--- config.mk ---
export PLATFORM = asap7
export DESIGN_NAME = load_sequencer
export DESIGN_NICKNAME = d
export VERILOG_FILES = /design/src/rtl/load_sequencer_pkg.sv /design/src/rtl/load_sequencer.sv
export SDC_FILE = /design/constraint.sdc
export NUM_CORES = 1
export LEC_CHECK = 0
export BUFFER_PORTS_ARGS = -buffer_cell BUFx4_ASAP7_75t_R
export CORE_MARGIN = 0.5
export CORE_UTILIZATION = 50
export CORNER = BC
export DETAILED_ROUTE_END_ITERATION = 10
export PLACE_DENSITY = 0.75
export RECOVER_POWER = 50
export SLEW_MARGIN = 10
export SYNTH_ARGS = -nofsm -noshare
export SYNTH_HDL_FRONTEND = slang
export SYNTH_SLANG_ARGS = --single-unit
--- constraint.sdc ---
# times in ps, capacitances in fF
create_clock -name clk -period 330 [get_ports clk]
set_clock_uncertainty 20 [all_clocks]
set_input_delay 49.5 -clock clk [delete_from_list [all_inputs] [get_ports clk]]
set_output_delay 49.5 -clock clk [all_outputs]
set_load 2 [all_outputs]
--- src/rtl/load_sequencer_pkg.sv ---
// rtl/load_sequencer_pkg.sv - shared load-state codes and phase type for the operand loader
package load_sequencer_pkg;

  // Load-state codes; data_preparation decodes these same values
  localparam logic [7:0] LS_IDLE = 8'h00;
  localparam logic [7:0] LS_N    = 8'h09;
  localparam logic [7:0] LS_E    = 8'h0A;
  localparam logic [7:0] LS_RN   = 8'h0B;
  localparam logic [7:0] LS_R2N  = 8'h0C;
  localparam logic [7:0] LS_DONE = 8'h0D;
  localparam logic [7:0] LS_ERR  = 8'h0F;

  // Each operand load is a request phase followed by a wait-for-data phase
  typedef enum logic {
    PH_REQ  = 1'b0,
    PH_WAIT = 1'b1
  } phase_t;

  // Operand order: N -> e -> R_N -> R2_N -> done
  function automatic logic [7:0] next_load_code(input logic [7:0] code);
    case (code)
      LS_N:    return LS_E;
      LS_E:    return LS_RN;
      LS_RN:   return LS_R2N;
      LS_R2N:  return LS_DONE;
      default: return LS_IDLE;
    endcase
  endfunction

endpackage

--- src/rtl/load_sequencer.sv ---
// rtl/load_sequencer.sv - sequences DMA reads of N, e, R_N and R2_N with timeout and error capture
module load_sequencer
  import load_sequencer_pkg::*;
#(
  parameter logic [31:0] TIMEOUT_CYCLES = 32'd100000
) (
  input  logic        clk,
  input  logic        resetn,
  input  logic        start,
  input  logic        dma_idle,
  input  logic        dma_done,
  input  logic        dma_error,
  output logic        dma_rx_start,
  output logic [31:0] loading_state,
  output logic        busy,
  output logic        load_done,
  output logic        load_error
);

  localparam logic [31:0] TIMEOUT_LAST = TIMEOUT_CYCLES - 32'd1;

  // The state register holds the load code itself, so loading_state is a
  // direct register output with no decode between flop and port.
  logic [7:0]  state;
  phase_t      phase;
  logic [31:0] wait_cnt;

  assign loading_state = {24'h000000, state};

  // Main sequencer: state, phase, wait counter and all registered outputs
  always_ff @(posedge clk or negedge resetn) begin
    if (!resetn) begin
      state        <= LS_IDLE;
      phase        <= PH_REQ;
      wait_cnt     <= 32'd0;
      dma_rx_start <= 1'b0;
      busy         <= 1'b0;
      load_done    <= 1'b0;
      load_error   <= 1'b0;
    end else begin
      dma_rx_start <= 1'b0;
      load_done    <= 1'b0;
      case (state)
        LS_IDLE, LS_ERR: begin
          if (start) begin
            state      <= LS_N;
            phase      <= PH_REQ;
            busy       <= 1'b1;
            load_error <= 1'b0;
          end
        end
        LS_DONE: begin
          state <= LS_IDLE;
          phase <= PH_REQ;
          busy  <= 1'b0;
        end
        LS_N, LS_E, LS_RN, LS_R2N: begin
          if (phase == PH_REQ) begin
            // Only one read in flight: the next request is issued only
            // after this one completes or fails.
            if (dma_idle) begin
              dma_rx_start <= 1'b1;
              phase        <= PH_WAIT;
              wait_cnt     <= 32'd0;
            end
          end else begin
            if (dma_error) begin
              state      <= LS_ERR;
              phase      <= PH_REQ;
              busy       <= 1'b0;
              load_error <= 1'b1;
            end else if (dma_done) begin
              // Code holds through the done cycle so the data is captured
              // under the right operand; it advances on the next edge.
              state <= next_load_code(state);
              phase <= PH_REQ;
              if (next_load_code(state) == LS_DONE) begin
                load_done <= 1'b1;
              end
            end else if (wait_cnt == TIMEOUT_LAST) begin
              state      <= LS_ERR;
              phase      <= PH_REQ;
              busy       <= 1'b0;
              load_error <= 1'b1;
            end else begin
              wait_cnt <= wait_cnt + 32'd1;
            end
          end
        end
        default: begin
          state <= LS_IDLE;
          phase <= PH_REQ;
          busy  <= 1'b0;
        end
      endcase
    end
  end

endmodule

==> results of run 1 <==
[layout by cell type (no fill, tap or decap), types with 2 or more instances in the layout]
master	n
NAND2x1	11
AOI21x1	3
OR5x1	5
TIEHIx1	41
XNOR2x2	5
XOR2x2	10
NOR2x1	7
OAI21x1	10
INVx1	21
AO32x1	2
OR2x2	9
DFFASRHQNx1	41
OR3x1	18
BUFx2	9
BUFx3	3
OA21x2	3
OR4x1	15
AND3x1	15
AND4x1	8
BUFx4	12
TIELOx1	28
AND2x4	3
AND5x1	2
OA211x2	7
AND2x2	13
AO21x1	5
[kinds of logic (layout without fill, tap and decap cells)]
logic type	Yosys count	count (layout)	synth area share, %
other	2	69	0.2417
AND/OR/NAND/NOR	108	108	28.32
XOR/XNOR	16	16	7.131
buffers and inverters	57	47	10.19
AO/OA/AOI/OAI	34	34	10.80
flip-flops	41	41	42.95
adder cells (fa/ha/maj)	1	1	0.3626
[worst paths after layout]
path	start	endpoint	slack (ps)	cells past startpoint
worst min register to register	wait_cnt[26]	wait_cnt[26]	25	1
worst max register to register	wait_cnt[0]	wait_cnt[31]	25	7
worst min-delay path	resetn	wait_cnt[23]	21	2
min in group clk	wait_cnt[26]	wait_cnt[26]	25	1
max in group asynchronous	resetn	wait_cnt[16]	238	2
worst max-delay path	wait_cnt[0]	wait_cnt[31]	25	7
[metrics by stage]
step / utilization (%) / power (W) / cells / area (um^2)
final: 57.61 / 0.0009065 / 378 / 40.62
after global routing: 57.61 / 0.0009382 / 378 / 40.62
after CTS: 57.67 / 0.0009082 / 378 / 40.66
after detailed placement: 56.70 / 0.0008151 / 370 / 39.98
after global placement: 56.70 / 0.0008101 / 370 / 39.98
after floorplan: - / 0.0007580 / 326 / 39.12
[report_power, final]
part | switching [W] | leakage, nW | internal (W)
combinational | 0.000175 | 14.4 | 0.000245
clock | 0.0000570 | 0.413 | 0.0000380
sequential | 0.000105 | 4.31 | 0.000286
[flip-flops by register name (all words and copies together), names as in the netlist]
signal and cells:
busy 1, dma_rx_start 1, load_done 1, load_error 1, phase 1, state 4, wait_cnt 32
[layer usage]
layer	wire, um	track usage (%)
M5	17	2.490
M2	230	20.14
M6	0	0
M4	43	1.889
M3	266	14.95
M7	0	0
[area by class of cell]
| type | instances | area (um^2) |
|---|---|---|
| Multi-Input combinational cell | 159 | 16.87 |
| Fill cell | 384 | 29.89 |
| Timing Repair Buffer | 19 | 1.852 |
| Sequential cell | 41 | 15.54 |
| Tap cell | 62 | 1.808 |
| Clock buffer | 7 | 0.6124 |
| Inverter | 21 | 0.9185 |
| Tie cell | 69 | 3.018 |
==> results.md, run 1 <==
* Status: finished clean
* I/O pins at 42
* Slowest stage cell, crit path: DFFASRHQNx1
* DR pass1 iterations at 4
* Slew headroom at 57.98%
* FP Rows at 31
* Largest delay share family, worst path: simple AND/OR/NAND/NOR gates
* TNS Setup at 0 ps
* Worst setup margin at 25.37 ps
* Final period utilization at 92.31%
* Placement Setup Slack at 29.44 ps
* Yosys top cell area share at 42.95%
* Vias/cell at 6.315
* P_leak at 19.08 nW
* Total GRT Usage at 8.001%
* Core Area at 70.51 um^2
* Final WL at 557 um
* CTS H-tree lvls at 2
* CTS tree: built
* Post_cts resized at 0
* # port buffers at 13
* Wire per inst at 1.474 um
* First-pass GRT wire length at 923 um
* Most numerous cell in the Yosys netlist: DFFASRHQNx1
* Fraction of the yosys area taken by sequential cells at 42.95%
* Num Clock Sinks at 41
* Largest net degree at the start of global routing at 42
* Worst-path clk slew at 28 ps
* CTS buffer count at 5
* RSZ-0062 raised after global routing: no
* Critical path cell sequence: OR5x1 > OR3x2 > OR3x1 > OR2x2 > OR5x1 > XOR2x2 > AND2x4
* Worst Max-Slew Pin Slew at 134.5 ps
* Critical Path Most Common Cell: OR5x1
* Setup CP Type: reg2reg
* Post-Syn Area at 36.19 um^2
* Clk buf depth at 2
* Final setup violation count at 0
* Antenna Violating Nets Remaining at 0
* Peak VDD IR at 3.786 mV
* Vias in the first global route at 2053
* Final #Nets at 322
* GPL Wtd Cong at 0.5637
* Setup bufs post-CTS at 0
* Hold slack at 20.89 ps
* Initial Util at 51.32%
* Root buf cell: BUFx2
* Critical path endpoint category: register
* Layout cell share with drive strength beyond 1 at 25.00%
* Prevailing post-synth register cell: DFFASRHQNx1
* Power per Cell Area at 22320 nW/um^2
* Via count at 2387
* Die H at 9.507 um
* Final Max Tran Viols at 0
* # diodes at 0
* Seq cells post-synth at 41
* Die width at 9.507 um
* Fin. Hold Viols at 0
* Starting DRT DRC Count at 38
* Worst path bufs/invs at 0
* Dominant cells by area after synthesis: DFFASRHQNx1 43%, BUFx2 6.4%, XOR2x2 4.4%
* CP max stage delay at 61 ps
* Final HPWL DP at 418.7 um
* Maximum Capacitance Violations at 0
* Synthesized instance count at 259
* # DRC at 0
* Min-Delay Path Class: in2async
* Syn avg cell area at 0.1397 um^2
* Yosys cell types at 35
* Arr. time, crit path at 311 ps
* Synth-to-layout area growth at 12.25%
* Max FO, Critical Path at 8
* Worst-Skew Late Latency at 40 ps
* Fmax at 3283 MHz
* Async SR Flop Fraction at 100.0%
* Ys Warns at 1
* Synth area leader: DFFASRHQNx1
* CP Launch Type: register
* Cts hold-fix bufs at 1
* Critical path required time at 336 ps
* Grt ovf at 0
* Synth top cells by count: 41 x DFFASRHQNx1, 32 x BUFx2, 21 x INVx1
* Period minus WS final at 304.6 ps
* Die footprint at 90.38 um^2
Note: power is estimated with default switching activity, not from simulation.
==> inputs of run 2 (changes only) <==
Settings changed: CTS_BUF_LIST set to BUFx8_ASAP7_75t_R BUFx16f_ASAP7_75t_R, PLACE_DENSITY 0.75 to 0.78.
Clock period 330 ps to 260 ps, I/O delays scaled along.
==> results.md, run 2 (synthesis gave the netlist of run 1 again) <==
* Status: finished clean
* Biggest regs: wait_cnt (32), state (4)
* Starting DRT DRC Count at 39 (+2.6%)
* Final #Nets at 368 (+14%)
* Arr. time, crit path at 262 ps (-49 ps)
* Fin. Hold Viols at 0 (unchanged)
* FP Rows at 31 (unchanged)
* Total GRT Usage at 9.234% (+1.2 points)
* Largest net degree at the start of global routing at 42 (unchanged)
* Worst Max-Slew Pin Slew at 131.1 ps (-3.327 ps)
* Slew headroom at 59.02% (+1.0 points)
* Commonest non-fill, non-tap cell in the layout: BUFx3
* Synth-to-layout area growth at 25.02%
* WL M4 at 49 um (+14%)
* Final setup violation count at 0 (unchanged)
* Wire length on M3 at 338 um (+27%)
* GPL Wtd Cong at 0.5723 (+1.5%)
* DR pass1 iterations at 2 (-2)
* # diodes at 0 (unchanged)
* I/O pins at 42 (unchanged)
* # DRC at 0 (unchanged)
* Max reg flops at 32 (unchanged)
* Peak VDD IR at 5.922 mV (+56%)
* CTS buffer count at 5 (unchanged)
* Max FO, Critical Path at 11 (+3)
* Wire per inst at 1.544 um (+4.7%)
* Period minus WS final at 258.3 ps (-46.36 ps)
* Vias in the first global route at 2379 (+16%)
* Biggest register: wait_cnt
* Min-Delay Path Class: in2async
* Commonest cells after routing, fill and taps aside: 48 x BUFx3, 41 x DFFASRHQNx1, 41 x TIEHIx1, 28 x TIELOx1, 21 x INVx1
* Via count at 2680 (+12%)
* Highest routed layer: M5
* P_leak at 25.77 nW (+35%)
* First-pass GRT wire length at 1.060 mm (+15%)
* CTS H-tree lvls at 2 (unchanged)
* Power, Total at 0.001357 W (+50%)
* CP Launch Type: register
* Core Area at 70.51 um^2 (unchanged)
* Finished Core Util at 64.16% (+6.6 points)
* RSZ-0062 raised after global routing: yes
* Grt ovf at 0 (unchanged)
* Final Max Tran Viols at 0 (unchanged)
* # port buffers at 13 (unchanged)
* Power per Cell Area at 29990 nW/um^2 (+34%)
* Maximum Capacitance Violations at 0 (unchanged)
* Setup CP Type: reg2reg
* Final period utilization at 99.34% (+7.0 points)
* Die footprint at 90.38 um^2 (unchanged)
* Critical path required time at 264 ps (-73 ps)
* CTS tree: built
* Die H at 9.507 um (unchanged)
* Die width at 9.507 um (unchanged)
* Final HPWL DP at 483.7 um (+16%)
* Final WL at 656 um (+18%)
* Worst-path clk slew at 14 ps (-14 ps)
* Worst-Skew Late Latency at 37 ps (-3 ps)
* Fmax at 3872 MHz (+18%)
* Clk buf depth at 2 (unchanged)
* Layout cell share with drive strength beyond 1 at 35.26% (+10 points)
* Critical path endpoint category: register
* Vias/cell at 6.306 (-0.14%)
* M2 WL at 247 um (+7.4%)
* Antenna Violating Nets Remaining at 0 (unchanged)
* Num Clock Sinks at 41 (unchanged)
* Initial Util at 51.32% (unchanged)
* Root buf cell: BUFx8
## run 2: path summary, 6_finish.rpt
kind	from	endpoint	slack, ps	cells past startpoint
worst max-delay path	state[0]	wait_cnt[3]	2	8
worst min-delay path	resetn	wait_cnt[22]	17	2
worst max register to register	state[0]	wait_cnt[3]	2	8
worst min register to register	load_error	load_error	27	2
max in group asynchronous	resetn	load_error	178	2
min in group clk	start	phase	24	5
## run 2: layer usage
| metal | vias up | GRT usage, % |
|---|---|---|
| M1 | 1005 | - |
| M2 | 1478 | 21.80 |
| M3 | 163 | 18.74 |
| M4 | 34 | 1.981 |
| M5 | 0 | 2.730 |
| M6 | 0 | 0 |
| M7 | - | 0 |
## run 2: cell type report
type                       instances  area (um^2)
tap                               62        1.808
multi-input combinational        159        16.90
fill                             375        25.27
clock buffer                       5       0.8748
clock inverter                     3       0.2041
inverter                          21       0.9185
sequential                        41        15.54
tie                               69        3.018
timing repair buffer              65        5.978
## run 2: stage by stage
| stage | cells | setup TNS, ps | hold WS [ps] | worst slack, ps | cell area (um^2) |
|---|---|---|---|---|---|
| finish | 425 | 0 | 16.59 | 1.727 | 45.24 |
| global route | 425 | -19.00 | 19.58 | -3.944 | 45.24 |
| CTS | 424 | -2.479 | 6.816 | -2.479 | 45.13 |
| detailed placement | 409 | -14.50 | 26.62 | -4.593 | 43.40 |
| global placement | 409 | -7.050 | 26.73 | -2.249 | 43.40 |
| floorplan | 326 | -94.09 | 2.097 | -29.79 | 39.19 |
## run 2: what timing repair did
| action | CTS | global route |
|---|---|---|
| pin swaps | 7 | 14 |
| endpoints found under the hold margin | 34 | 0 |
| hold buffers | 1 | 0 |
| setup buffers | 6 | 1 |
| endpoints found under the setup margin | 7 | 10 |
| gates resized for setup | 2 | 2 |
## run 2: critical path: stages, from the launching register on
cell and delay [ps]:
DFFASRHQNx1 45, AND2x4 19, XNOR2x1 15, OR5x1 35, AO21x2 31, BUFx4f 23
OR4x1 29, NAND2x1 9, OA211x2 19
## run 2: power by group
group	internal, W	switching, W
Combinational	0.000420	0.000320
Clock	0.0000923	0.0000843
Sequential	0.000365	0.0000747
Total	0.000878	0.000479
